The PDK used here is ASAP7 with modified .lib files: the timing, capacitance and power values were changed, while the .lef, .gds and wire RC files are unchanged. All results below are for the modified .lib, and differ from what the original PDK gives.

`src/rtl/cnt_down_pkg.sv`:
```
// cnt_down_pkg: shared types and helpers for the four-digit BCD countdown timer.
//   - state_e       : controller states
//   - count_t       : four packed BCD digits, [0] = ones, [3] = thousands
//   - bcd_step      : +/-1 at a chosen digit position, wrapping modulo 10000
//   - seg7_decode   : BCD digit to active-low cathodes {dp,g,f,e,d,c,b,a}
//   - anode_pattern : scan index to active-low anode enables
//   - SEG_RESET     : display word after reset (digit 0 showing "0")
package cnt_down_pkg;

  localparam int unsigned BCD_W      = 4;
  localparam int unsigned NUM_DIGITS = 4;

  typedef logic [BCD_W-1:0]                  bcd_t;
  typedef logic [NUM_DIGITS-1:0][BCD_W-1:0]  count_t;

  typedef enum logic [1:0] {
    ST_IDLE  = 2'd0,
    ST_RUN   = 2'd1,
    ST_PAUSE = 2'd2,
    ST_DONE  = 2'd3
  } state_e;

  // Event vector bit positions, lowest priority first.
  localparam int unsigned EV_D = 0;
  localparam int unsigned EV_U = 1;
  localparam int unsigned EV_L = 2;
  localparam int unsigned EV_R = 3;
  localparam int unsigned EV_C = 4;

  localparam logic [7:0]  SEG_BLANK = 8'hFF;
  localparam logic [11:0] SEG_RESET = 12'hEC0;

  // Ripple a +1/-1 from digit 'pos' upward; the carry/borrow out of the
  // thousands digit is dropped, giving modulo-10000 behaviour.
  function automatic count_t bcd_step(input count_t c, input int unsigned pos,
                                      input logic down);
    count_t r;
    logic   carry;
    r     = c;
    carry = 1'b1;
    for (int unsigned i = 0; i < NUM_DIGITS; i++) begin
      if (i >= pos && carry) begin
        if (!down) begin
          if (r[i] == bcd_t'(9)) begin
            r[i] = '0;
          end else begin
            r[i]  = r[i] + bcd_t'(1);
            carry = 1'b0;
          end
        end else begin
          if (r[i] == bcd_t'(0)) begin
            r[i] = bcd_t'(9);
          end else begin
            r[i]  = r[i] - bcd_t'(1);
            carry = 1'b0;
          end
        end
      end
    end
    return r;
  endfunction

  function automatic logic [7:0] seg7_decode(input bcd_t d);
    logic [7:0] s;
    unique case (d)
      4'd0:    s = 8'hC0;
      4'd1:    s = 8'hF9;
      4'd2:    s = 8'hA4;
      4'd3:    s = 8'hB0;
      4'd4:    s = 8'h99;
      4'd5:    s = 8'h92;
      4'd6:    s = 8'h82;
      4'd7:    s = 8'hF8;
      4'd8:    s = 8'h80;
      4'd9:    s = 8'h90;
      default: s = SEG_BLANK;
    endcase
    return s;
  endfunction

  function automatic logic [3:0] anode_pattern(input logic [1:0] idx);
    logic [3:0] a;
    unique case (idx)
      2'd0:    a = 4'b1110;
      2'd1:    a = 4'b1101;
      2'd2:    a = 4'b1011;
      default: a = 4'b0111;
    endcase
    return a;
  endfunction

endpackage

```
`src/rtl/cnt_down_timer_btn_cond.sv`:
```
// btn_cond: conditions one push-button into a single-cycle press event.
//   clk, rst_n : clock, synchronous active-low reset
//   btn_i      : raw asynchronous button
//   evt_o      : registered one-cycle pulse per press
// Chain: 2-flop synchronizer -> optional debounce filter -> rising-edge
// detect -> registered event. The filter is compiled in when
// CNT_DOWN_DEBOUNCE_EN is defined.
module btn_cond #(
  parameter int unsigned DEBOUNCE_CYCLES = 1_000_000
) (
  input  logic clk,
  input  logic rst_n,
  input  logic btn_i,
  output logic evt_o
);

  // Zero would make the filter terminal count underflow.
  if (DEBOUNCE_CYCLES == 0) begin : g_bad_debounce
    $error("btn_cond: DEBOUNCE_CYCLES must be nonzero");
  end

  logic sync1_q, sync2_q;
  logic lvl;
  logic lvl_prev_q, lvl_prev_d;
  logic evt_q, evt_d;

`ifdef CNT_DOWN_DEBOUNCE_EN
  localparam int unsigned DB_W = (DEBOUNCE_CYCLES > 1) ? $clog2(DEBOUNCE_CYCLES) : 1;

  logic            filt_q, filt_d;
  logic [DB_W-1:0] db_cnt_q, db_cnt_d;

  // Any return to the filtered level restarts the stability count.
  always_comb begin
    filt_d   = filt_q;
    db_cnt_d = '0;
    if (sync2_q != filt_q) begin
      if (db_cnt_q == DB_W'(DEBOUNCE_CYCLES - 1)) begin
        filt_d = sync2_q;
      end else begin
        db_cnt_d = db_cnt_q + DB_W'(1);
      end
    end
  end

  always_ff @(posedge clk) begin
    if (!rst_n) begin
      filt_q   <= 1'b0;
      db_cnt_q <= '0;
    end else begin
      filt_q   <= filt_d;
      db_cnt_q <= db_cnt_d;
    end
  end

  assign lvl = filt_q;
`else
  assign lvl = sync2_q;
`endif

  always_comb begin
    lvl_prev_d = lvl;
    evt_d      = lvl & ~lvl_prev_q;
  end

  always_ff @(posedge clk) begin
    if (!rst_n) begin
      sync1_q    <= 1'b0;
      sync2_q    <= 1'b0;
      lvl_prev_q <= 1'b0;
      evt_q      <= 1'b0;
    end else begin
      sync1_q    <= btn_i;
      sync2_q    <= sync1_q;
      lvl_prev_q <= lvl_prev_d;
      evt_q      <= evt_d;
    end
  end

  assign evt_o = evt_q;

endmodule

```
`src/rtl/cnt_down_timer.sv`:
```
// cnt_down_timer: four-digit BCD countdown timer with button control and a
// time-multiplexed seven-segment display.
//   CLK              : system clock, rising edge
//   RESET            : synchronous, active-low
//   BTNU/BTND        : preset +10 / -10 (IDLE only)
//   BTNR/BTNL        : preset +1 / -1 (IDLE only)
//   BTNC             : start / pause / resume / acknowledge
//   SEG[11:0]        : [11:8] anodes ([8] rightmost), [7:0] {dp,g..a}, active-low
//   LED              : high while in DONE
// Parameters: TICK_DIV cycles per decrement, SCAN_DIV cycles per digit slot,
// DEBOUNCE_CYCLES filter length when CNT_DOWN_DEBOUNCE_EN is defined.
module cnt_down_timer
  import cnt_down_pkg::*;
#(
  parameter int unsigned TICK_DIV        = 100_000_000,
  parameter int unsigned SCAN_DIV        = 100_000,
  parameter int unsigned DEBOUNCE_CYCLES = 1_000_000
) (
  input  logic        CLK,
  input  logic        RESET,
  input  logic        BTNU,
  input  logic        BTNL,
  input  logic        BTNC,
  input  logic        BTNR,
  input  logic        BTND,
  output logic [11:0] SEG,
  output logic        LED
);

  localparam int unsigned TICK_W = (TICK_DIV > 1) ? $clog2(TICK_DIV) : 1;
  localparam int unsigned SCAN_W = (SCAN_DIV > 1) ? $clog2(SCAN_DIV) : 1;

  // ---------------- button conditioning ----------------
  logic [4:0] btn_raw;
  logic [4:0] evt;

  assign btn_raw[EV_D] = BTND;
  assign btn_raw[EV_U] = BTNU;
  assign btn_raw[EV_L] = BTNL;
  assign btn_raw[EV_R] = BTNR;
  assign btn_raw[EV_C] = BTNC;

  for (genvar g = 0; g < 5; g++) begin : g_btn
    btn_cond #(.DEBOUNCE_CYCLES(DEBOUNCE_CYCLES)) u_btn_cond (
      .clk   (CLK),
      .rst_n (RESET),
      .btn_i (btn_raw[g]),
      .evt_o (evt[g])
    );
  end

  // ---------------- state ----------------
  state_e             state_q, state_d;
  count_t             count_q, count_d;
  logic [TICK_W-1:0]  tick_q, tick_d;
  logic [SCAN_W-1:0]  scan_cnt_q, scan_cnt_d;
  logic [1:0]         scan_idx_q, scan_idx_d;
  logic [11:0]        seg_q, seg_d;
  logic               led_q, led_d;

  logic tick_wrap;
  assign tick_wrap = (tick_q == TICK_W'(TICK_DIV - 1));

  always_ff @(posedge CLK) begin
    if (!RESET) begin
      state_q <= ST_IDLE;
    end else begin
      state_q <= state_d;
    end
  end

  // BTNC outranks every edit button, so a coincident edit is dropped.
  always_comb begin
    state_d = state_q;
    unique case (state_q)
      ST_IDLE:  if (evt[EV_C] && count_q != '0) state_d = ST_RUN;
      ST_RUN: begin
        if (evt[EV_C]) begin
          state_d = ST_PAUSE;
        end else if (tick_wrap && count_q == count_t'(16'h0001)) begin
          state_d = ST_DONE;
        end
      end
      ST_PAUSE: if (evt[EV_C]) state_d = ST_RUN;
      ST_DONE:  if (evt[EV_C]) state_d = ST_IDLE;
      default:  state_d = ST_IDLE;
    endcase
  end

  // LED follows the next state so it rises on the edge the count hits zero.
  always_comb begin
    led_d = (state_d == ST_DONE);
  end

  // ---------------- count and tick datapath ----------------
  always_comb begin
    count_d = count_q;
    tick_d  = tick_q;
    unique case (state_q)
      ST_IDLE: begin
        // Held at zero so RUN always starts a full tick period.
        tick_d = '0;
        if (!evt[EV_C]) begin
          if (evt[EV_R])      count_d = bcd_step(count_q, 0, 1'b0);
          else if (evt[EV_L]) count_d = bcd_step(count_q, 0, 1'b1);
          else if (evt[EV_U]) count_d = bcd_step(count_q, 1, 1'b0);
          else if (evt[EV_D]) count_d = bcd_step(count_q, 1, 1'b1);
        end
      end
      ST_RUN: begin
        // The pause cycle itself does not advance the tick, so resume
        // continues from exactly the phase that was frozen.
        if (!evt[EV_C]) begin
          if (tick_wrap) begin
            tick_d  = '0;
            count_d = bcd_step(count_q, 0, 1'b1);
          end else begin
            tick_d = tick_q + TICK_W'(1);
          end
        end
      end
      default: ;
    endcase
  end

  // ---------------- display scan ----------------
  always_comb begin
    scan_cnt_d = scan_cnt_q + SCAN_W'(1);
    scan_idx_d = scan_idx_q;
    if (scan_cnt_q == SCAN_W'(SCAN_DIV - 1)) begin
      scan_cnt_d = '0;
      scan_idx_d = scan_idx_q + 2'd1;
    end
    seg_d = {anode_pattern(scan_idx_q), seg7_decode(count_q[scan_idx_q])};
  end

  always_ff @(posedge CLK) begin
    if (!RESET) begin
      count_q    <= '0;
      tick_q     <= '0;
      scan_cnt_q <= '0;
      scan_idx_q <= '0;
      seg_q      <= SEG_RESET;
      led_q      <= 1'b0;
    end else begin
      count_q    <= count_d;
      tick_q     <= tick_d;
      scan_cnt_q <= scan_cnt_d;
      scan_idx_q <= scan_idx_d;
      seg_q      <= seg_d;
      led_q      <= led_d;
    end
  end

  assign SEG = seg_q;
  assign LED = led_q;

endmodule

```
`config.mk`:
```
export PLATFORM = asap7
export DESIGN_NAME = cnt_down_timer
export DESIGN_NICKNAME = d
export VERILOG_FILES = /design/src/rtl/cnt_down_pkg.sv /design/src/rtl/cnt_down_timer_btn_cond.sv /design/src/rtl/cnt_down_timer.sv
export SDC_FILE = /design/constraint.sdc
export NUM_CORES = 1
export LEC_CHECK = 0
export ABC_AREA = 1
export BUFFER_PORTS_ARGS = -buffer_cell BUFx2_ASAP7_75t_R
export CAP_MARGIN = 20
export CORE_ASPECT_RATIO = 0.9
export CORE_MARGIN = 1.5
export CORE_UTILIZATION = 60
export CORNER = TC
export DETAILED_ROUTE_END_ITERATION = 8
export GPL_TIMING_DRIVEN = 1
export PLACE_DENSITY = 0.77
export SLEW_MARGIN = 40
export SYNTH_ARGS = -nofsm -noshare
export SYNTH_HDL_FRONTEND = slang
export SYNTH_SLANG_ARGS = --single-unit
export TC_NLDM_LIB_FILES = /design/modified/asap7sc7p5t_AO_RVT_TT_nldm_211120.lib /design/modified/asap7sc7p5t_INVBUF_RVT_TT_nldm_220122.lib /design/modified/asap7sc7p5t_OA_RVT_TT_nldm_211120.lib /design/modified/asap7sc7p5t_SIMPLE_RVT_TT_nldm_211120.lib /design/modified/asap7sc7p5t_SEQ_RVT_TT_nldm_220123.lib
```
`constraint.sdc`:
```
# times in ps, capacitances in fF
create_clock -name CLK -period 230 [get_ports CLK]
set_input_delay 34.5 -clock CLK [delete_from_list [all_inputs] [get_ports CLK]]
set_output_delay 34.5 -clock CLK [all_outputs]
set_load 0.5 [all_outputs]
```
`asap7_excerpts/config.mk`:
```
# Some lines of asap7/config.mk
# The design's config.mk overrides what is set with ?=.
export DONT_USE_CELLS          = *x1p*_ASAP7* *xp*_ASAP7*
export DONT_USE_CELLS          += SDF* ICG*
export MIN_ROUTING_LAYER       ?= M2
export MIN_CLK_ROUTING_LAYER   ?= M4
export MAX_ROUTING_LAYER       ?= M7
```
`asap7_excerpts/tech.lef`:
```
# Some lines of asap7/lef/asap7_tech_1x_201209.lef
LAYER M2
  TYPE ROUTING ;
  DIRECTION HORIZONTAL ;
  WIDTH 0.018 ;
  PITCH 0.045 0.036 ;
END M2
LAYER M3
  TYPE ROUTING ;
  DIRECTION VERTICAL ;
  PITCH 0.036 ;
  WIDTH 0.018 ;
END M3
LAYER M4
  TYPE ROUTING ;
  DIRECTION HORIZONTAL ;
  PITCH 0.048 ;
  WIDTH 0.024 ;
END M4
LAYER M5
  TYPE ROUTING ;
  DIRECTION VERTICAL ;
  PITCH 0.048 ;
  WIDTH 0.024 ;
END M5
LAYER M6
  TYPE ROUTING ;
  DIRECTION HORIZONTAL ;
  PITCH 0.064 ;
  WIDTH 0.032 ;
END M6
LAYER M7
  TYPE ROUTING ;
  DIRECTION VERTICAL ;
  PITCH 0.064 ;
  WIDTH 0.032 ;
  TYPE ROUTING ;
  DIRECTION VERTICAL ;
END M7
# Some lines of asap7/lef/asap7sc7p5t_28_R_1x_220121a.lef
SITE asap7sc7p5t
  CLASS CORE ;
  SIZE 0.054 BY 0.270 ;
END asap7sc7p5t
```
`asap7_excerpts/setRC.tcl`:
```
# Some lines of asap7/setRC.tcl
# kohm/um and fF/um, for estimates until the routed wires are extracted.
set_layer_rc -layer M2 -resistance 4.62311E-02 -capacitance 1.84542E-01
set_layer_rc -layer M3 -resistance 3.63251E-02 -capacitance 1.53955E-01
set_layer_rc -layer M4 -resistance 2.03083E-02 -capacitance 1.89434E-01
set_layer_rc -layer M5 -resistance 1.93005E-02 -capacitance 1.71593E-01
set_layer_rc -layer M6 -resistance 1.18619E-02 -capacitance 1.76146E-01
set_layer_rc -layer M7 -resistance 1.25311E-02 -capacitance 1.47030E-01
set_wire_rc -signal -resistance 3.23151E-02 -capacitance 1.73323E-01
set_wire_rc -clock -resistance 5.13971E-02 -capacitance 1.44549E-01
```
`asap7_excerpts/modified/cells.lib`:
```
/* Modified .lib (not the original ASAP7 values) */
/* Excerpt of the modified library that the flow read. Cells: for some kinds of gate, the type with
   the most instances after synthesis of run 1. It also covers part of the worst setup path after
   synthesis of run 1. Delay tables are given for some arcs of that path, cut to the rows and
   columns near its slews and loads. Of an arc's conditions, only those that set its delay on the
   path are kept. Further tables are examples, with their first few index points only. All files
   have the units and conditions of the first. Other cells, attributes and tables are omitted. */
/* /design/modified/asap7sc7p5t_AO_RVT_TT_nldm_211120.lib (modified) */
library (asap7sc7p5t_AO_RVT_TT_nldm_211120) {
  delay_model : table_lookup;
  capacitive_load_unit (1,ff);
  leakage_power_unit : "1pW";
  time_unit : "1ps";
  voltage_unit : "1V";
  input_threshold_pct_fall : 50;
  input_threshold_pct_rise : 50;
  nom_voltage : 0.7;
  output_threshold_pct_fall : 50;
  output_threshold_pct_rise : 50;
  slew_lower_threshold_pct_fall : 10;
  slew_lower_threshold_pct_rise : 10;
  slew_upper_threshold_pct_fall : 90;
  slew_upper_threshold_pct_rise : 90;
  lu_table_template (delay_template_7x7_x1) {
    variable_1 : input_net_transition;
    variable_2 : total_output_net_capacitance;
  }
  power_lut_template (power_template_7x7_x1) {
    variable_1 : input_transition_time;
    variable_2 : total_output_net_capacitance;
  }
  cell (AOI211x1_ASAP7_75t_R) {
    area : 0.17496;
    pin (Y) {
      direction : output;
      function : "(!A1 * !B * !C) + (!A2 * !B * !C)";
      timing () {
        related_pin : "C";
        timing_sense : negative_unate;
        timing_type : combinational;
        when : "(!A1 * A2 * !B)";
        cell_rise (delay_template_7x7_x1) {
          index_1 ("10, 20");
          index_2 ("5.76, 11.52, 23.04");
          values ( \
            "25.3607, 45.0123, 84.2526", \
            "27.052, 46.7318, 85.9895" \
          );
        }
      }
    }
    pin (A1) {
      direction : input;
      capacitance : 0.706363;
      rise_capacitance : 0.69949;
      fall_capacitance : 0.706363;
    }
    pin (A2) {
      direction : input;
      capacitance : 0.77835;
      rise_capacitance : 0.764776;
      fall_capacitance : 0.77835;
    }
    pin (B) {
      direction : input;
      capacitance : 0.757378;
      rise_capacitance : 0.745588;
      fall_capacitance : 0.757378;
    }
    pin (C) {
      direction : input;
      capacitance : 0.829203;
      rise_capacitance : 0.829203;
      fall_capacitance : 0.828619;
    }
  }
  cell (AOI21x1_ASAP7_75t_R) {
    area : 0.11664;
    leakage_power () {
      value : 209.482;
    }
    pin (Y) {
      direction : output;
      function : "(!A1 * !B) + (!A2 * !B)";
      internal_power () {
        related_pin : "B";
        when : "(!A1 * !A2)";
        rise_power (power_template_7x7_x1) {
          index_1 ("5, 10, 20");
          index_2 ("0.36, 0.72");
          values ( \
            "0.306925, 0.311701", \
            "0.299974, 0.305913", \
            "0.299656, 0.299583" \
          );
        }
      }
    }
    pin (A1) {
      direction : input;
      capacitance : 0.956767;
      rise_capacitance : 0.944994;
      fall_capacitance : 0.956767;
    }
    pin (A2) {
      direction : input;
      capacitance : 0.828429;
      rise_capacitance : 0.828429;
      fall_capacitance : 0.82772;
    }
    pin (B) {
      direction : input;
      capacitance : 0.975558;
      rise_capacitance : 0.975558;
      fall_capacitance : 0.973864;
    }
  }
}
/* /design/modified/asap7sc7p5t_INVBUF_RVT_TT_nldm_220122.lib (modified) */
library (asap7sc7p5t_INVBUF_RVT_TT_nldm_211120) {
  lu_table_template (delay_template_7x7_x1) {
    variable_1 : input_net_transition;
    variable_2 : total_output_net_capacitance;
  }
  cell (BUFx3_ASAP7_75t_R) {
    area : 0.08748;
    leakage_power () {
      value : 272.166;
    }
    pin (Y) {
      direction : output;
      function : "A";
      timing () {
        related_pin : "A";
        timing_sense : positive_unate;
        timing_type : combinational;
        cell_rise (delay_template_7x7_x1) {
          index_1 ("5, 10, 20");
          index_2 ("1.44, 2.88, 5.76");
          values ( \
            "14.109, 16.3236, 20.2072", \
            "15.7394, 17.9429, 21.8241", \
            "18.7674, 20.949, 24.8041" \
          );
        }
      }
    }
    pin (A) {
      direction : input;
      capacitance : 0.692549;
      rise_capacitance : 0.692549;
      fall_capacitance : 0.692523;
    }
  }
  cell (INVx1_ASAP7_75t_R) {
    area : 0.04374;
    leakage_power () {
      value : 61.3906;
    }
    pin (Y) {
      direction : output;
      function : "!A";
    }
    pin (A) {
      direction : input;
      capacitance : 0.657124;
      rise_capacitance : 0.657124;
      fall_capacitance : 0.656826;
    }
  }
  cell (INVx3_ASAP7_75t_R) {
    area : 0.0729;
    pin (Y) {
      direction : output;
      function : "!A";
      timing () {
        related_pin : "A";
        timing_sense : negative_unate;
        timing_type : combinational;
        cell_rise (delay_template_7x7_x1) {
          index_1 ("10, 20, 40");
          index_2 ("2.88, 5.76, 11.52");
          values ( \
            "9.20799, 12.9294, 20.3373", \
            "12.2348, 16.5782, 23.9446", \
            "16.57, 22.5083, 31.3322" \
          );
        }
      }
    }
    pin (A) {
      direction : input;
      capacitance : 1.87287;
      rise_capacitance : 1.87168;
      fall_capacitance : 1.87287;
    }
  }
}
/* /design/modified/asap7sc7p5t_OA_RVT_TT_nldm_211120.lib (modified) */
library (asap7sc7p5t_OA_RVT_TT_nldm_211120) {
  lu_table_template (delay_template_7x7_x1) {
    variable_1 : input_net_transition;
    variable_2 : total_output_net_capacitance;
  }
  cell (OA21x2_ASAP7_75t_R) {
    area : 0.10206;
    leakage_power () {
      value : 247.173;
    }
    pin (Y) {
      direction : output;
      function : "(A1 * B) + (A2 * B)";
    }
    pin (A1) {
      direction : input;
      capacitance : 0.499216;
      rise_capacitance : 0.49243;
      fall_capacitance : 0.499216;
    }
    pin (A2) {
      direction : input;
      capacitance : 0.526402;
      rise_capacitance : 0.525532;
      fall_capacitance : 0.526402;
    }
    pin (B) {
      direction : input;
      capacitance : 0.515389;
      rise_capacitance : 0.515389;
      fall_capacitance : 0.5086;
    }
  }
  cell (OAI21x1_ASAP7_75t_R) {
    area : 0.11664;
    pin (Y) {
      direction : output;
      function : "(!A1 * !A2) + (!B)";
      timing () {
        related_pin : "A2";
        timing_sense : negative_unate;
        timing_type : combinational;
        cell_fall (delay_template_7x7_x1) {
          index_1 ("20, 40, 80");
          index_2 ("0.72, 1.44");
          values ( \
            "7.00503, 8.5038", \
            "8.85912, 10.6696", \
            "11.2788, 13.7017" \
          );
        }
      }
    }
    pin (A1) {
      direction : input;
      capacitance : 1.00116;
      rise_capacitance : 1.00116;
      fall_capacitance : 0.987345;
    }
    pin (A2) {
      direction : input;
      capacitance : 0.857247;
      rise_capacitance : 0.857247;
      fall_capacitance : 0.85718;
    }
    pin (B) {
      direction : input;
      capacitance : 1.12562;
      rise_capacitance : 1.1237;
      fall_capacitance : 1.12562;
    }
  }
}
/* /design/modified/asap7sc7p5t_SIMPLE_RVT_TT_nldm_211120.lib (modified) */
library (asap7sc7p5t_SIMPLE_RVT_TT_nldm_211120) {
  lu_table_template (delay_template_7x7_x1) {
    variable_1 : input_net_transition;
    variable_2 : total_output_net_capacitance;
  }
  power_lut_template (power_template_7x7_x1) {
    variable_1 : input_transition_time;
    variable_2 : total_output_net_capacitance;
  }
  cell (AND2x2_ASAP7_75t_R) {
    area : 0.08748;
    pin (Y) {
      direction : output;
      function : "(A * B)";
      timing () {
        related_pin : "B";
        timing_sense : positive_unate;
        timing_type : combinational;
        cell_fall (delay_template_7x7_x1) {
          index_1 ("5, 10, 20");
          index_2 ("1.44, 2.88, 5.76");
          values ( \
            "15.2061, 17.6817, 21.92", \
            "16.5583, 19.0476, 23.2836", \
            "19.498, 21.9711, 26.2188" \
          );
        }
      }
    }
    pin (A) {
      direction : input;
      capacitance : 0.546158;
      rise_capacitance : 0.546158;
      fall_capacitance : 0.531216;
    }
    pin (B) {
      direction : input;
      capacitance : 0.594744;
      rise_capacitance : 0.594408;
      fall_capacitance : 0.594744;
    }
  }
  cell (AND3x1_ASAP7_75t_R) {
    area : 0.08748;
    leakage_power () {
      value : 118.897;
    }
    pin (Y) {
      direction : output;
      function : "(A * B * C)";
    }
    pin (A) {
      direction : input;
      capacitance : 0.666423;
      rise_capacitance : 0.665685;
      fall_capacitance : 0.666423;
    }
    pin (B) {
      direction : input;
      capacitance : 0.624907;
      rise_capacitance : 0.624907;
      fall_capacitance : 0.611444;
    }
    pin (C) {
      direction : input;
      capacitance : 0.624088;
      rise_capacitance : 0.624088;
      fall_capacitance : 0.609383;
    }
  }
  cell (NAND2x1_ASAP7_75t_R) {
    area : 0.08748;
    leakage_power () {
      value : 156.925;
    }
    pin (Y) {
      direction : output;
      function : "(!A) + (!B)";
      timing () {
        related_pin : "B";
        timing_sense : negative_unate;
        timing_type : combinational;
        cell_rise (delay_template_7x7_x1) {
          index_1 ("10, 20");
          index_2 ("0.72, 1.44, 2.88");
          values ( \
            "9.75552, 12.6419, 18.2806", \
            "12.7761, 16.1087, 21.7454" \
          );
        }
      }
    }
    pin (A) {
      direction : input;
      capacitance : 1.0694;
      rise_capacitance : 1.0694;
      fall_capacitance : 1.03029;
    }
    pin (B) {
      direction : input;
      capacitance : 1.06956;
      rise_capacitance : 1.06795;
      fall_capacitance : 1.06956;
    }
  }
  cell (NOR2x1_ASAP7_75t_R) {
    area : 0.08748;
    leakage_power () {
      value : 121.453;
    }
    pin (Y) {
      direction : output;
      function : "(!A * !B)";
      internal_power () {
        related_pin : "B";
        rise_power (power_template_7x7_x1) {
          index_1 ("5, 10");
          index_2 ("0.72, 1.44");
          values ( \
            "0.28054, 0.286038", \
            "0.271645, 0.280105" \
          );
        }
      }
    }
    pin (A) {
      direction : input;
      capacitance : 0.89121;
      rise_capacitance : 0.857731;
      fall_capacitance : 0.89121;
    }
    pin (B) {
      direction : input;
      capacitance : 0.90529;
      rise_capacitance : 0.90529;
      fall_capacitance : 0.903092;
    }
  }
  cell (NOR2x2_ASAP7_75t_R) {
    area : 0.1458;
    pin (Y) {
      direction : output;
      function : "(!A * !B)";
      timing () {
        related_pin : "A";
        timing_sense : negative_unate;
        timing_type : combinational;
        cell_fall (delay_template_7x7_x1) {
          index_1 ("10, 20, 40");
          index_2 ("2.88, 5.76");
          values ( \
            "8.38884, 11.5207", \
            "10.6769, 13.8225", \
            "14.2417, 18.196" \
          );
        }
      }
    }
    pin (A) {
      direction : input;
      capacitance : 1.7184;
      rise_capacitance : 1.65775;
      fall_capacitance : 1.7184;
    }
    pin (B) {
      direction : input;
      capacitance : 1.82524;
      rise_capacitance : 1.82524;
      fall_capacitance : 1.81873;
    }
  }
  cell (OR3x1_ASAP7_75t_R) {
    area : 0.08748;
    leakage_power () {
      value : 171.889;
    }
    pin (Y) {
      direction : output;
      function : "(A) + (B) + (C)";
      timing () {
        related_pin : "A";
        timing_sense : positive_unate;
        timing_type : combinational;
        cell_rise (delay_template_7x7_x1) {
          index_1 ("5, 10, 20");
          index_2 ("0.72, 1.44, 2.88");
          values ( \
            "8.91415, 10.9645, 14.8611", \
            "10.0369, 12.0834, 15.9861", \
            "11.9631, 14.0146, 17.9216" \
          );
        }
      }
    }
    pin (A) {
      direction : input;
      capacitance : 0.680235;
      rise_capacitance : 0.680235;
      fall_capacitance : 0.677824;
    }
    pin (B) {
      direction : input;
      capacitance : 0.636021;
      rise_capacitance : 0.623004;
      fall_capacitance : 0.636021;
    }
    pin (C) {
      direction : input;
      capacitance : 0.63635;
      rise_capacitance : 0.622119;
      fall_capacitance : 0.63635;
    }
  }
  cell (TIEHIx1_ASAP7_75t_R) {
    area : 0.04374;
    leakage_power () {
      value : 1.29771;
    }
    pin (H) {
      direction : output;
      function : "1";
    }
  }
  cell (XOR2x2_ASAP7_75t_R) {
    area : 0.16038;
    leakage_power () {
      value : 270.403;
    }
    pin (Y) {
      direction : output;
      function : "(A * !B) + (!A * B)";
      timing () {
        related_pin : "A";
        timing_sense : positive_unate;
        timing_type : combinational;
        when : "!B";
        cell_rise (delay_template_7x7_x1) {
          index_1 ("5, 10, 20");
          index_2 ("1.44, 2.88");
          values ( \
            "14.7823, 17.2893", \
            "15.5564, 18.0617", \
            "16.9918, 19.4854" \
          );
        }
      }
    }
    pin (A) {
      direction : input;
      capacitance : 0.985296;
      rise_capacitance : 0.897887;
      fall_capacitance : 0.985296;
    }
    pin (B) {
      direction : input;
      capacitance : 1.04007;
      rise_capacitance : 1.04007;
      fall_capacitance : 1.03184;
    }
  }
}
/* /design/modified/asap7sc7p5t_SEQ_RVT_TT_nldm_220123.lib (modified) */
library (asap7sc7p5t_SEQ_RVT_TT_nldm_220123) {
  lu_table_template (delay_template_7x7) {
    variable_1 : input_net_transition;
    variable_2 : total_output_net_capacitance;
  }
  power_lut_template (passive_power_template_7x1) {
    variable_1 : input_transition_time;
  }
  cell (DFFHQNx1_ASAP7_75t_R) {
    area : 0.2916;
    leakage_power () {
      value : 225.142;
    }
    pin (QN) {
      direction : output;
      function : "IQN";
      timing () {
        related_pin : "CLK";
        timing_sense : non_unate;
        timing_type : rising_edge;
        cell_fall (delay_template_7x7) {
          index_1 ("5, 10");
          index_2 ("2.88, 5.76, 11.52");
          values ( \
            "47.1559, 57.097, 73.6022", \
            "48.5465, 58.4878, 74.989" \
          );
        }
      }
    }
    pin (CLK) {
      direction : input;
      capacitance : 0.50322;
      rise_capacitance : 0.502935;
      fall_capacitance : 0.50322;
      internal_power () {
        when : "(!D * !QN)";
        fall_power (passive_power_template_7x1) {
          index_1 ("5, 10, 20");
          values ( \
            "0.636959, 0.63315, 0.626602" \
          );
        }
      }
    }
    pin (D) {
      direction : input;
      capacitance : 0.592351;
      rise_capacitance : 0.592351;
      fall_capacitance : 0.589048;
    }
    ff (IQN,IQNN) {
      clocked_on : "CLK";
      next_state : "!D";
    }
  }
}
```
The following results are with the modified .lib, not the original.
* Word-level counts from Yosys, hierarchy flattened
Memories as Yosys holds them, arrays and structs flattened. A register that Yosys moved wholly into a read port is not among the register bits.
Cells that the tools add are included.
** Word-level totals
- Logic and storage cells :: 209
- Bits of input ports :: 7
- Register bits :: 97
- Memories :: 1
- ROM bits :: 112
** Memory list
- (no name shown) :: words 16, bits a word 7, rd ports 1, clocked after Yosys merged registers in 1, write ports 0, RTL line cnt_down_pkg.sv:65 : unique case (d)
** Operators by class
- Equal/unequal tests :: 31
- Bitwise gates (word level) :: 11
- $lt $le $gt $ge :: 1
- Add/sub/neg operators :: 11
- Reduce and logical (&&, ||, !) cells :: 17
- Mux-type cells :: 107
** Operators by type and width (number)
- 16-bit 2-to-1 mux :: 7
- 4-bit 2-to-1 mux :: 22
- 1-bit 2-to-1 mux :: 66
- 27-bit 2-to-1 mux :: 2
- 27-bit case mux with 2 select lines :: 1
- 16-bit case mux with 2 select lines :: 1
- 27-bit by 1-bit adder with 27-bit output (second input constant) :: 1
- 27-bit == test (second input constant) :: 1
- 10-bit AND reduction :: 2
- 17-bit by 1-bit adder with 17-bit output (second input constant) :: 1
- 17-bit == test (second input constant) :: 1
- 4-bit by 1-bit adder with 4-bit output (second input constant) :: 4
- 16-bit by 1-bit == test with 1-bit output (second input constant) :: 1
- 4-bit == test (second input constant) :: 4
- 4-bit zero test :: 4
- 16-bit nonzero test :: 1
- 4-bit by 1-bit subtractor with 4-bit output (second input constant) :: 4
- 2-bit inequality test (second input constant) :: 6
- 4-bit by 3-bit inequality test with 1-bit output (second input constant) :: 3
- 4-bit case mux with 3 select lines :: 1
- 2-bit 2-to-1 mux :: 5
- 5-bit by 2-bit inequality test with 1-bit output (second input constant) :: 2
- 5-bit by 3-bit inequality test with 1-bit output (second input constant) :: 2
- 3-bit inequality test (second input constant) :: 3
- 18 further kinds :: 33

* Depth between registers and ports, before layout
Gate-level depths: netlist of run 1.
- Depth in word-level cells :: 22
- Depth in mapped cells :: 12
- Gate-level depth less buffers :: 11

* Modules after synthesis
From an unflattened synthesis of run 1, not the netlist that was laid out.
** Unflattened totals
- Cells, all modules :: 689
- Area, all modules :: 82.610 µm²
** By module, submodules not included
- cnt_down_timer :: cells each 634, area an instance 73.206 µm², instances 1, seq. area each 22.162 µm²
- btn_cond :: cells each 11, area an instance 1.881 µm², instances 5, seq. area each 1.166 µm²

* Worst setup path after synthesis of run 1
No wires, ideal clock.
- Path kind :: register -> register
- Start point :: register state_q[0]
- End point :: register count_q[5] (netlist bit)
- Setup slack :: 31.5 ps
- Buffers on the path :: 0
- Library setup time :: 16.1 ps
- Arrival :: 182.4 ps
- Cell stages (with the launch flop) :: 10
- Cell sequence :: DFFHQNx1 -> INVx3 -> NOR2x2 -> NAND2x1 -> NOR2x1 -> AND2x2 -> AO21x1 -> AOI211x1 -> OAI21x1 -> AOI21x1
** Between the ends
- Cells in the longest elaborated chain, start to end :: 3
- Elaborated cells on any way between the ends :: 12
- Classes of those cells :: 8 x eq/ne; 1 x mux; 3 x reduce/logical
** RTL lines
- from (decl) :: RTL line cnt_down_timer.sv:53 : state_e state_q, state_d;
- from (signal assigned) :: RTL line cnt_down_timer.sv:68 : state_q <= state_d;
- 2-bit zero test / 2-bit by 1-bit == test with 1-bit output (equally long branches) :: RTL line cnt_down_timer.sv:99 : unique case (state_q)
- 5-bit by 1-bit inequality test with 1-bit output (no line) (tied with other cells)
- 8-bit AND reduction (no line)
- to (signal assigned) :: RTL line cnt_down_timer.sv:146 : count_q <= count_d;
- to (decl) :: RTL line cnt_down_timer.sv:54 : count_t count_q, count_d;
Several ways; a longest one is shown, not always the timed one.
A chain may end at the register's enable or synchronous reset.

* Final worst setup path of run 1
- Start point :: register scan_idx_q[1]
- End point :: register seg_q[5] (netlist: SEG[5])
** Between the ends
- Cells in the longest elaborated chain, start to end :: 2
** RTL lines
- from (decl) :: RTL line cnt_down_timer.sv:57 : logic [1:0] scan_idx_q, scan_idx_d;
- from (signal assigned) :: RTL line cnt_down_timer.sv:149 : scan_idx_q <= scan_idx_d;
- 4-bit binary-select mux with 2-bit select :: RTL line cnt_down_timer.sv:134 : seg_d = {anode_pattern(scan_idx_q), seg7_decode(count_q[scan_idx_q])};
- 4-bit 2-to-1 mux (not written as such) :: RTL line cnt_down_timer.sv:134
- to (decl) :: RTL line cnt_down_timer.sv:58 : logic [11:0] seg_q, seg_d;
Every way passes these cells. The select of a mux whose other input is x is not followed.

* Cells and area after synthesis of run 1, for the excerpt's cell types
** Instances and area
- NOR2x1 :: number 108, area of all instances 9.448 µm²
- DFFHQNx1 :: number 96, area of all instances 27.994 µm²
- INVx1 :: number 94, area of all instances 4.112 µm²
- NAND2x1 :: number 44, area of all instances 3.849 µm²
- AOI21x1 :: number 39, area of all instances 4.549 µm²
- AND3x1 :: number 35, area of all instances 3.062 µm²
- OA21x2 :: number 32, area of all instances 3.266 µm²
- AND2x2 :: number 31, area of all instances 2.712 µm²
- OAI21x1 :: number 15, area of all instances 1.750 µm²
- NOR2x2 :: number 10, area of all instances 1.458 µm²
- XOR2x2 :: number 9, area of all instances 1.443 µm²
- OR3x1 :: number 9, area of all instances 0.787 µm²
- AOI211x1 :: number 8, area of all instances 1.400 µm²
- BUFx3 :: number 5, area of all instances 0.437 µm²
- INVx3 :: number 5, area of all instances 0.364 µm²
- TIEHIx1 :: number 1, area of all instances 0.044 µm²
- types not in the excerpt (26) :: number 120, area of all instances 13.341 µm²
- total :: number 661, area of all instances 80.015 µm²

* Worst setup path after synthesis of run 1, arc by arc
No wires, ideal clock.
** Start of the path
- Path kind :: register -> register
- Clock arrival at the launching flip-flop :: 0.0 ps
** Arcs
- DFFHQNx1 :: arc CLK -> QN, transitions rise -> fall, slew at the input 0.0 ps, fanout 4, load 4.29 fF, arc delay 50.6 ps, output arrival 50.6 ps
- INVx3 :: arc A -> Y, transitions fall -> rise, slew at the input 35.1 ps, fanout 4, load 3.80 fF, arc delay 17.3 ps, output arrival 67.9 ps
- NOR2x2 :: arc A -> Y, transitions rise -> fall, slew at the input 19.7 ps, fanout 6, load 4.83 fF, arc delay 12.7 ps, output arrival 80.7 ps
- NAND2x1 :: arc B -> Y, transitions fall -> rise, slew at the input 15.2 ps, fanout 1, load 0.91 fF, arc delay 12.1 ps, output arrival 92.8 ps
- NOR2x1 :: arc B -> Y, transitions rise -> fall, slew at the input 17.1 ps, fanout 4, load 2.96 fF, arc delay 12.4 ps, output arrival 105.2 ps
- AND2x2 :: arc B -> Y, transitions fall -> fall, slew at the input 18.3 ps, fanout 1, load 0.49 fF, arc delay 17.4 ps, output arrival 122.6 ps
- AO21x1 :: arc B -> Y, transitions fall -> fall, slew at the input 5.6 ps, fanout 2, load 1.97 fF, arc delay 15.3 ps, output arrival 137.9 ps
- AOI211x1 :: arc C -> Y, transitions fall -> rise, slew at the input 10.5 ps, fanout 8, load 6.31 fF, arc delay 27.3 ps, output arrival 165.2 ps
- OAI21x1 :: arc A2 -> Y, transitions rise -> fall, slew at the input 52.2 ps, fanout 1, load 0.97 fF, arc delay 10.3 ps, output arrival 175.5 ps
- AOI21x1 :: arc B -> Y, transitions fall -> rise, slew at the input 11.3 ps, fanout 1, load 0.59 fF, arc delay 6.9 ps, output arrival 182.4 ps
** At the end point
- Arrival :: 182.4 ps
- Data required time :: 213.9 ps
- Setup slack :: 31.5 ps

The following results are with the modified .lib, not the original.
==> metrics.yaml, run 1 <==
sta:
  fin_setup_tns_ps: 0
  min_period_over_period_pct: 94.02
  tightestPinTransition_ps: 70.75
  setup_viol: 0
  slew_headroom_pct: 77.89
  fin_crit_ps: 216.2
  fmax_ghz: 4.624
  fin_skew_ps: 5.698
  rsz0062_at_grt: "false"
  hold_viol_final: 0
  slew_viol_final: 0
place:
  place_hpwl_mm: 1.037
  gp_congestion: 0.5675
  port-buffer-count: 18
yosys:
  synth.distinct_cells: 42
  synth_area_um2: 80.02
  yosysSeqAreaShare_pct: 34.99
  yosys_warnings: 2
  syn_nets: 668
  postSynthCellCount: 661
  syn_area_per_cell_um2: 0.1211
  synth-seq-cells: 96
power_and_ir_drop:
  pwr-share-clk_pct: 27.7
  power_frac_seq_pct: 49.9
  swShare_pct: 29.43
  max-vdd-ir-drop_mv: 5.492
  switchingPower_uw: 355.0
  combPwrFrac_pct: 22.4
  leakagePower_uw: 0.09591
  finalPower_uw: 1206
  power.internal_uw: 851.1
  pwr_density_cell_nw_per_um2: 13970
floorplan:
  start_util_pct: 60.98
  die_area_um2: 211.7
  io_pins: 20
  die_width_um: 15.17
  coreArea_um2: 131.2
  rows: 40
  fp.dieH_um: 13.96
clock_network:
  cts_max_level: 3
  cts_buffer_depth: 2
  cts_setup_buffers: 0
  postCtsHoldBufs: 10
  clock-sinks: 96
  numCtsBuffers: 9
  cts-root-buf: "BUFx4"
  cts-resized-gates: 0
  clkLatencyLatePin_ps: 65
  clkTransAtPathRegs_ps: 29
  cts_tree: "done"
hold_path:
  hold_class: "input pin to register"
setup_path:
  cpPeakStageDelay_ps: 73
  cp_cell_sequence: "INVx3 > NOR2x2 > INVx3 > NOR2x1 > INVx2 > NAND3x1 > NOR2x1 > NOR2x1 > AO21x1 > AND2x4"
  critical_path_class: "register to register"
  startpoint_type: "register"
  crit_slowest_cell: "DFFHQNx1"
  critPathMaxFanout: 8
  crit_path_end_kind: "register"
  cpMostUsedCell: "NOR2x1"
  crit_arrival_ps: 271
  crit_required_ps: 285
drt:
  drt_iter0_drc: 100
  final_antenna_net_count: 0
  vias: 5279
  wl_per_cell_um: 1.672
  firstDrtPassIters: 4
  drc: 0
  viasPerCell: 6.716
  wl_mm: 1.314
finish:
  drive_above_1_share_pct: 24.50
  diodes: 0
  final_common_cell: "NOR2x1"
  mostFrequentLayoutCells: "NOR2x1 (108), DFFHQNx1 (96), INVx1 (94), NAND2x1 (44), AOI21x1 (39)"
  area_growth_pct: 7.890
  fin_util_pct: 65.79
  nets: 708
global_route:
  grt_util_all_layers_pct: 7.873
  grt_max_degree: 23
  grt-ovfl-total: 0
  grt_pass1_wl_mm: 2.212
  grt_pass1_vias: 4997
status:
  status: "finished clean"
run:
  maxCapViolCount: 0
## stage by stage
stage / cells / area [µm²] / hold WS, ps / setup WS [ps]
final: 786 / 86.33 / 15.03 / 13.75
after global routing: 786 / 86.33 / 11.23 / 5.969
after floorplan: 661 / 80.02 / 35.31 / 31.46
after detailed placement: 760 / 83.66 / 35.55 / 18.72
after global placement: 760 / 83.66 / 35.40 / 23.85
after CTS: 786 / 86.33 / 13.16 / 15.67
## Yosys cell counts (all sizes together)
library cell / n / area [µm²]
AND3: 35 / 3.062
AOI211: 8 / 1.400
OA211: 1 / 0.1166
AND2: 33 / 3.003
NAND3: 4 / 0.6415
AND5: 2 / 0.2333
AOI21: 39 / 4.549
OR4: 10 / 1.050
AO32: 3 / 0.3499
AOI22: 9 / 1.312
AOI221: 1 / 0.2041
OAI21: 15 / 1.750
XNOR2: 1 / 0.1604
TIEHI: 1 / 0.04374
OA21: 32 / 3.266
AO21: 35 / 3.076
AND4: 9 / 0.9331
OR3: 10 / 0.8894
NOR3: 12 / 1.925
AO31: 2 / 0.4666
AO221: 1 / 0.1458
INV: 113 / 5.351
XOR2: 9 / 1.443
DFFHQN: 96 / 27.99
NOR2: 118 / 10.91
OAI22: 2 / 0.2916
BUF: 14 / 1.312
NAND2: 46 / 4.141
## cell type report
type / instances / area (µm²)
repair buffers: 43 / 3.353
inverters: 113 / 5.351
clock buffers: 10 / 1.094
clock inverters: 6 / 0.8456
well taps: 80 / 2.333
fillers: 716 / 44.89
multi-input cells: 437 / 45.31
tie cells: 1 / 0.04374
flip-flops and latches: 96 / 27.99
## cell families (layout without fill, tap and decap cells)
family | Yosys count | after routing | synth area share, %
AOI/OAI and AO/OA | 148 | 148 | 21.16
and+or+nand+nor | 279 | 279 | 33.47
xor gates and xnor gates | 10 | 10 | 2.004
DFF | 96 | 96 | 34.99
buffers and inverters | 127 | 172 | 8.327
other | 1 | 1 | 0.05466
## registers in the layout, indices dropped and copies added, names as in the netlist, 2 cells and up
signal	flops
tick_q	27
count_q	16
g_btn.u_btn_cond.lvl	5
g_btn.u_btn_cond.evt_o	5
scan_cnt_q	17
SEG	11
scan_idx_q	2
g_btn.u_btn_cond.lvl_prev_q	5
g_btn.u_btn_cond.sync1_q	5
state_q	2
## path summary, 6_finish.rpt
check / startpoint / end / slack [ps] / depth (start not counted)
hold / removal: BTNL / g_btn[2].u_btn_cond.sync1_q / 15 / 4
hold reg to reg: g_btn[3].u_btn_cond.sync1_q / g_btn[3].u_btn_cond.lvl / 31 / 1
setup / recovery: scan_idx_q[1] / SEG[5] / 14 / 10
setup reg to reg: scan_idx_q[1] / SEG[5] / 14 / 10
## power groups by stage
stage / registers [µW] / logic [µW] / clock network [µW]
after floorplan: 623 / 233 / 0
after global placement: 625 / 262 / 0
after detailed placement: 625 / 265 / 0
after CTS: 601 / 270 / 339
after global routing: 603 / 283 / 354
final: 601 / 270 / 334
## worst max-delay path, delay by kind of cell, from the launching register on
kind | cells | cell delay [ps]
buf+inv | 3 | 37
flops | 1 | 73
simple gates | 6 | 82
compound gates | 1 | 12
## layer usage
layer	track usage, %	vias to the layer above	wire (µm)
M7	0	-	0
M3	15.30	206	620
M2	18.70	2827	556
M5	1.624	0	18
M6	0	0	0
M4	2.746	24	119
M1	-	2222	-
Note: power is estimated with default switching activity, not from simulation.
==> run 2, diff against run 1 <==
--- a/config.mk
+++ b/config.mk
@@ -6,7 +6,7 @@
 export NUM_CORES = 1
 export LEC_CHECK = 0
 export ABC_AREA = 1
-export BUFFER_PORTS_ARGS = -buffer_cell BUFx2_ASAP7_75t_R
+export BUFFER_PORTS_ARGS = -buffer_cell BUFx4_ASAP7_75t_R
 export CAP_MARGIN = 20
 export CORE_ASPECT_RATIO = 0.9
 export CORE_MARGIN = 1.5
The following results are with the modified .lib, not the original.
==> metrics.yaml, run 2 (same netlist as run 1, synthesis figures left out) <==
status:
  status: "finished clean"  # unchanged
floorplan:
  rows: 40  # unchanged
  coreArea_um2: 131.2  # unchanged
  io_pins: 20  # unchanged
  start_util_pct: 60.98  # unchanged
  fp.dieH_um: 13.96  # unchanged
  die_area_um2: 211.7  # unchanged
  die_width_um: 15.17  # unchanged
clock_network:
  cts_setup_buffers: 0  # unchanged
  clock-sinks: 96  # unchanged
  cts_buffer_depth: 2  # unchanged
  cts_max_level: 3  # unchanged
  postCtsHoldBufs: 5  # was 10
  cts-resized-gates: 0  # unchanged
  clkLatencyLatePin_ps: 62  # was 65 ps
  cts_tree: "done"  # unchanged
  clkTransAtPathRegs_ps: 27  # was 29 ps
  cts-root-buf: "BUFx4"  # unchanged
  numCtsBuffers: 9  # unchanged
sta:
  slew_viol_final: 0  # unchanged
  fin_setup_tns_ps: 0  # unchanged
  fin_crit_ps: 216.9  # was 216.2 ps
  min_period_over_period_pct: 94.29  # was 94.02%
  fin_skew_ps: 4.693  # was 5.698 ps
  hold_viol_final: 0  # unchanged
  tightestPinTransition_ps: 70.79  # was 70.75 ps
  slew_headroom_pct: 77.88  # was 77.89%
  setup_viol: 0  # unchanged
  fmax_ghz: 4.611  # was 4.624 GHz
  setup_slack_ps: 13.14  # was 13.75 ps
  rsz0062_at_grt: "false"  # unchanged
global_route:
  grt-ovfl-total: 0  # unchanged
  grt_util_all_layers_pct: 7.877  # was 7.873%
  grt_pass1_vias: 4935  # was 4997
  grt_max_degree: 23  # unchanged
  grt_pass1_wl_mm: 2.208  # was 2.212 mm
drt:
  m4WireLength_um: 125  # was 119 µm
  wl_per_cell_um: 1.693  # was 1.672 µm
  drt_iter0_drc: 105  # was 100
  final_antenna_net_count: 0  # unchanged
  wl_m3_um: 620  # unchanged
  drc: 0  # unchanged
  firstDrtPassIters: 4  # unchanged
  wl_m2_um: 554  # was 556 µm
  vias: 5365  # was 5279
  wl_mm: 1.319  # was 1.314 mm
  top_layer_used: "M6"  # was M5
  viasPerCell: 6.887  # was 6.716
finish:
  drive_above_1_share_pct: 23.75  # was 24.50%
  largest_reg_flops: 27  # unchanged
  final-seq-area_um2: 27.99  # unchanged
  diodes: 0  # unchanged
  area_growth_pct: 7.726  # was 7.890%
  top_regs: "tick_q: 27 flops, scan_cnt_q: 17 flops, count_q: 16 flops"  # unchanged
  fill_cells: 714  # was 716
  largest_register: "tick_q"  # unchanged
  mostFrequentLayoutCells: "NOR2x1 (108), DFFHQNx1 (96), INVx1 (94), NAND2x1 (44), AOI21x1 (39)"  # unchanged
  final_common_cell: "NOR2x1"  # unchanged
  multi_input_area_um2: 45.31  # unchanged
  nets: 702  # was 708
setup_path:
  worst-path-buf-inv: 2  # was 3
  crit_slowest_cell: "DFFHQNx1"  # unchanged
  critPathMaxFanout: 8  # unchanged
  crit_arrival_ps: 268  # was 271 ps
  startpoint_type: "register"  # unchanged
  cpMostUsedCell: "AO21x1"  # was NOR2x1
  cp_cell_sequence: "INVx3 > NOR2x2 > AOI22x1 > OA21x2 > NAND2x1 > AO21x1 > INVx1 > AO21x1 > AND2x4"  # was INVx3 > NOR2x2 > INVx3 > NOR2x1 > INVx2 > NAND3x1 > NOR2x1 > NOR2x1 > AO21x1 > AND2x4
  cpPeakStageDelay_ps: 70  # was 73 ps
  critical_path.top_delay_family: "flip-flops"  # was simple AND/OR/NAND/NOR gates
  critical_path_class: "register to register"  # unchanged
  crit_required_ps: 281  # was 285 ps
  crit_path_end_kind: "register"  # unchanged
place:
  place_hpwl_mm: 1.051  # was 1.037 mm
  gp_congestion: 0.5626  # was 0.5675
  post-place-ws_ps: 17.91  # was 18.72 ps
  port-buffer-count: 18  # unchanged
power_and_ir_drop:
  max-vdd-ir-drop_mv: 5.204  # was 5.492 mV
  power_frac_seq_pct: 49.7  # was 49.9%
  swShare_pct: 27.56  # was 29.43%
  pwr-share-clk_pct: 27.7  # about the same
  switchingPower_uw: 333.8  # was 355.0 µW
  leakagePower_uw: 0.09734  # was 0.09591 µW
  pwr_density_cell_nw_per_um2: 14050  # was 13970 nW/µm²
  combPwrFrac_pct: 22.6  # was 22.4%
  power.internal_uw: 877.5  # was 851.1 µW
run:
  maxCapViolCount: 0  # unchanged
hold_path:
  hold_class: "input pin to register"  # unchanged
## run 2: cell count changes in the layout (fill, tap and decap cells not counted), sizes merged
cell,change
BUF,-4
CKINVDC,-1
INV,-2
## run 2: power by group through the flow
stage | Clock (µW) | Combinational (µW) | Sequential, µW
final | 336 | 274 | 602
after global routing | 355 | 285 | 603
after CTS | 341 | 273 | 602
after detailed placement | 0 | 270 | 625
after global placement | 0 | 267 | 625
after floorplan | 0 | 233 | 623
## run 2: metrics by stage
| stage | std cells | hold slack (ps) | instance area (µm²) | total power (µW) | utilization, % |
|---|---|---|---|---|---|
| after detailed placement | 759 | 35.67 | 84.16 | 895.7 | 64.13 |
| after global routing | 779 | 5.023 | 86.20 | 1243 | 65.69 |
| after floorplan | 661 | 35.31 | 80.02 | 856.4 | - |
| final | 779 | 9.049 | 86.20 | 1211 | 65.69 |
| after global placement | 759 | 35.53 | 84.16 | 891.7 | 64.13 |
| after CTS | 779 | 6.724 | 86.20 | 1215 | 65.69 |
## run 2: worst paths after layout
kind / start / end / slack [ps] / cells after the start
worst min register to register: g_btn[3].u_btn_cond.sync1_q / g_btn[3].u_btn_cond.lvl / 31 / 1
worst min-delay path: BTNU / g_btn[1].u_btn_cond.sync1_q / 9 / 3
worst max-delay path: scan_idx_q[0] / SEG[5] / 13 / 9
worst max register to register: scan_idx_q[0] / SEG[5] / 13 / 9
## run 2: cell type report
type / instances / share of cell area [%]
sequential: 96 / 32.48
clock inverter: 3 / 0.3552
timing repair buffer: 37 / 4.043
clock buffer: 12 / 1.590
tie: 1 / 0.05074
tap: 80 / 2.706
inverter: 113 / 6.208
multi-input combinational: 437 / 52.57
## run 2: per-layer routing
layer  track usage (%)  up-vias
M6                   0        0
M2               19.35     2874
M5               1.450        2
M7                   0        -
M1                   -     2209
M4               2.447       21
M3               15.14      259
## run 2: worst reg2reg max path, delay by kind of cell, from the launching register on
kind	cells	stage delay, ps
AOI/OAI and AO/OA	4	58
DFF	1	70
buffers and inverters	2	36
and+or+nand+nor	3	42
==> run 3, diff against run 2 <==
--- a/config.mk
+++ b/config.mk
@@ -10,11 +10,11 @@
 export CAP_MARGIN = 20
 export CORE_ASPECT_RATIO = 0.9
 export CORE_MARGIN = 1.5
-export CORE_UTILIZATION = 60
+export CORE_UTILIZATION = 25
 export CORNER = TC
 export DETAILED_ROUTE_END_ITERATION = 8
 export GPL_TIMING_DRIVEN = 1
-export PLACE_DENSITY = 0.77
+export PLACE_DENSITY = 0.38
 export SLEW_MARGIN = 40
 export SYNTH_ARGS = -nofsm -noshare
 export SYNTH_HDL_FRONTEND = slang
The following results are with the modified .lib, not the original.
==> metrics.yaml, run 3 (same netlist as run 1, synthesis figures left out) <==
status:
  status: "finished clean"  # unchanged
global_route:
  grt_pass1_wl_mm: 2.539  # was 2.208 mm
  grt_max_degree: 23  # unchanged
  grt_util_all_layers_pct: 4.486  # was 7.877%
  grt_pass1_vias: 5084  # was 4935
  grt-ovfl-total: 0  # unchanged
finish:
  mostFrequentLayoutCells: "NOR2x1 (108), DFFHQNx1 (96), INVx1 (94), NAND2x1 (44), AOI21x1 (39)"  # unchanged
  final_cell_count_no_fill: 840  # was 779
  drive_above_1_share_pct: 25.56  # was 23.75%
  nets: 718  # was 702
  top_regs: "tick_q: 27 flops, scan_cnt_q: 17 flops, count_q: 16 flops"  # unchanged
  final_common_cell: "NOR2x1"  # unchanged
  diodes: 0  # unchanged
  area_growth_pct: 11.64  # was 7.726%
  fill_cells: 1413  # was 714
  largest_register: "tick_q"  # unchanged
  largest_reg_flops: 27  # unchanged
clock_network:
  clkTransAtPathRegs_ps: 33  # was 27 ps
  cts_max_level: 3  # unchanged
  cts_setup_buffers: 0  # unchanged
  clkLatencyLatePin_ps: 66  # was 62 ps
  cts-resized-gates: 0  # unchanged
  postCtsHoldBufs: 6  # was 5
  numCtsBuffers: 9  # unchanged
  clock-sinks: 96  # unchanged
  cts-root-buf: "BUFx4"  # unchanged
  cts_buffer_depth: 2  # unchanged
  cts_tree: "done"  # unchanged
power_and_ir_drop:
  finalPower_uw: 1225  # was 1211 µW
  power_frac_seq_pct: 49.0  # was 49.7%
  max-vdd-ir-drop_mv: 3.976  # was 5.204 mV
  combPwrFrac_pct: 23.1  # was 22.6%
  leakagePower_uw: 0.1007  # was 0.09734 µW
  power.internal_uw: 847.3  # was 877.5 µW
  pwr_density_cell_nw_per_um2: 13710  # was 14050 nW/µm²
  swShare_pct: 30.81  # was 27.56%
  pwr-share-clk_pct: 28.0  # was 27.7%
  switchingPower_uw: 377.3  # was 333.8 µW
drt:
  wl_per_cell_um: 1.865  # was 1.693 µm
  wl_m3_um: 730  # was 620 µm
  vias: 5237  # was 5365
  wl_mm: 1.567  # was 1.319 mm
  firstDrtPassIters: 4  # unchanged
  drt_iter0_drc: 105  # unchanged
  drc: 0  # unchanged
  viasPerCell: 6.235  # was 6.887
  m4WireLength_um: 70  # was 125 µm
  wl_m2_um: 740  # was 554 µm
  final_antenna_net_count: 0  # unchanged
floorplan:
  fp.dieH_um: 19.97  # was 13.96 µm
  rows: 62  # was 40
  die_width_um: 21.86  # was 15.17 µm
  coreArea_um2: 314.6  # was 131.2 µm²
  io_pins: 20  # unchanged
  die_area_um2: 436.5  # was 211.7 µm²
  start_util_pct: 25.44  # was 60.98%
sta:
  setup_slack_ps: 14.18  # was 13.14 ps
  fin_setup_tns_ps: 0  # unchanged
  hold_viol_final: 0  # unchanged
  holdWs_ps: 20.24  # was 9.049 ps
  slew_headroom_pct: 76.48  # was 77.88%
  tightestPinTransition_ps: 75.27  # was 70.79 ps
  fin_skew_ps: 5.622  # was 4.693 ps
  fin_crit_ps: 215.8  # was 216.9 ps
  rsz0062_at_grt: "false"  # unchanged
  setup_viol: 0  # unchanged
  min_period_over_period_pct: 93.83  # was 94.29%
  slew_viol_final: 0  # unchanged
  fmax_ghz: 4.634  # was 4.611 GHz
place:
  place_hpwl_mm: 1.239  # was 1.051 mm
  gp_congestion: 0.5435  # was 0.5626
  port-buffer-count: 18  # unchanged
  post-place-ws_ps: 18.96  # was 17.91 ps
  place_inst: 814  # was 759
setup_path:
  worst-path-buf-inv: 0  # was 2
  cp_cell_sequence: "NOR2x2 > NAND2x2 > NOR2x2 > NAND2x1 > NOR2x1 > OAI21x1 > NOR3x1 > AOI21x1 > OA21x2"  # was INVx3 > NOR2x2 > AOI22x1 > OA21x2 > NAND2x1 > AO21x1 > INVx1 > AO21x1 > AND2x4
  cpPeakStageDelay_ps: 56  # was 70 ps
  critical_path.top_delay_family: "simple AND/OR/NAND/NOR gates"  # was flip-flops
  crit_path_end_kind: "register"  # unchanged
  critPathMaxFanout: 8  # unchanged
  cpMostUsedCell: "NOR2x2"  # was AO21x1
  startpoint_type: "register"  # unchanged
  critical_path_class: "register to register"  # unchanged
  crit_slowest_cell: "DFFHQNx1"  # unchanged
  crit_required_ps: 285  # was 281 ps
  crit_arrival_ps: 271  # was 268 ps
run:
  maxCapViolCount: 0  # unchanged
hold_path:
  hold_class: "input pin to register"  # unchanged
-- run 3: changes by cell type in the layout (fill, tap and decap cells not counted), sizes merged --
cell	before	now
BUF	49	62
CKINVDC	0	2
INV	116	118
-- run 3: area by class of cell --
type | instances | area (µm²) | area share, %
inverter | 113 | 5.351 | 5.990
tap | 124 | 3.616 | 4.048
multi-input combinational | 437 | 45.31 | 50.73
clock inverter | 7 | 1.283 | 1.436
sequential | 96 | 27.99 | 31.34
clock buffer | 9 | 0.9185 | 1.028
tie | 1 | 0.04374 | 0.04896
timing repair buffer | 53 | 4.811 | 5.386
-- run 3: power groups by stage --
stage	sequential, µW	clock [µW]	combinational, µW
after floorplan	623	0	233
after global placement	625	0	281
after detailed placement	624	0	281
after CTS	600	358	284
after global routing	601	369	299
final	600	342	283
-- run 3: path summary, 6_finish.rpt --
path                                         startpoint                        endpoint  slack, ps  cells after the start
worst max-delay path                          tick_q[0]                     count_q[12]         14                      9
worst min-delay path                               BTND     g_btn[0].u_btn_cond.sync1_q         20                      4
worst max register to register                tick_q[0]                     count_q[12]         14                      9
worst min register to register  g_btn[1].u_btn_cond.lvl  g_btn[1].u_btn_cond.lvl_prev_q         32                      1
-- run 3: metrics by stage --
| step | cell area, µm² | utilization (%) |
|---|---|---|
| after floorplan | 80.02 | - |
| after global routing | 89.33 | 28.40 |
| after CTS | 89.04 | 28.30 |
| final | 89.33 | 28.40 |
| after global placement | 86.40 | 27.47 |
| after detailed placement | 86.40 | 27.47 |
-- run 3: worst min-delay path, delay by kind of cell --
family,cells,cell delay (ps)
buf+inv,3,51
simple gates,1,14
-- run 3: metal layers --
metal	track usage, %	part of all wire, %	vias up
M6	0	0	0
M1	-	-	2242
M3	8.453	47	145
M5	1.053	1.6	0
M4	1.224	4.5	23
M7	0	0	-
M2	11.14	47	2827
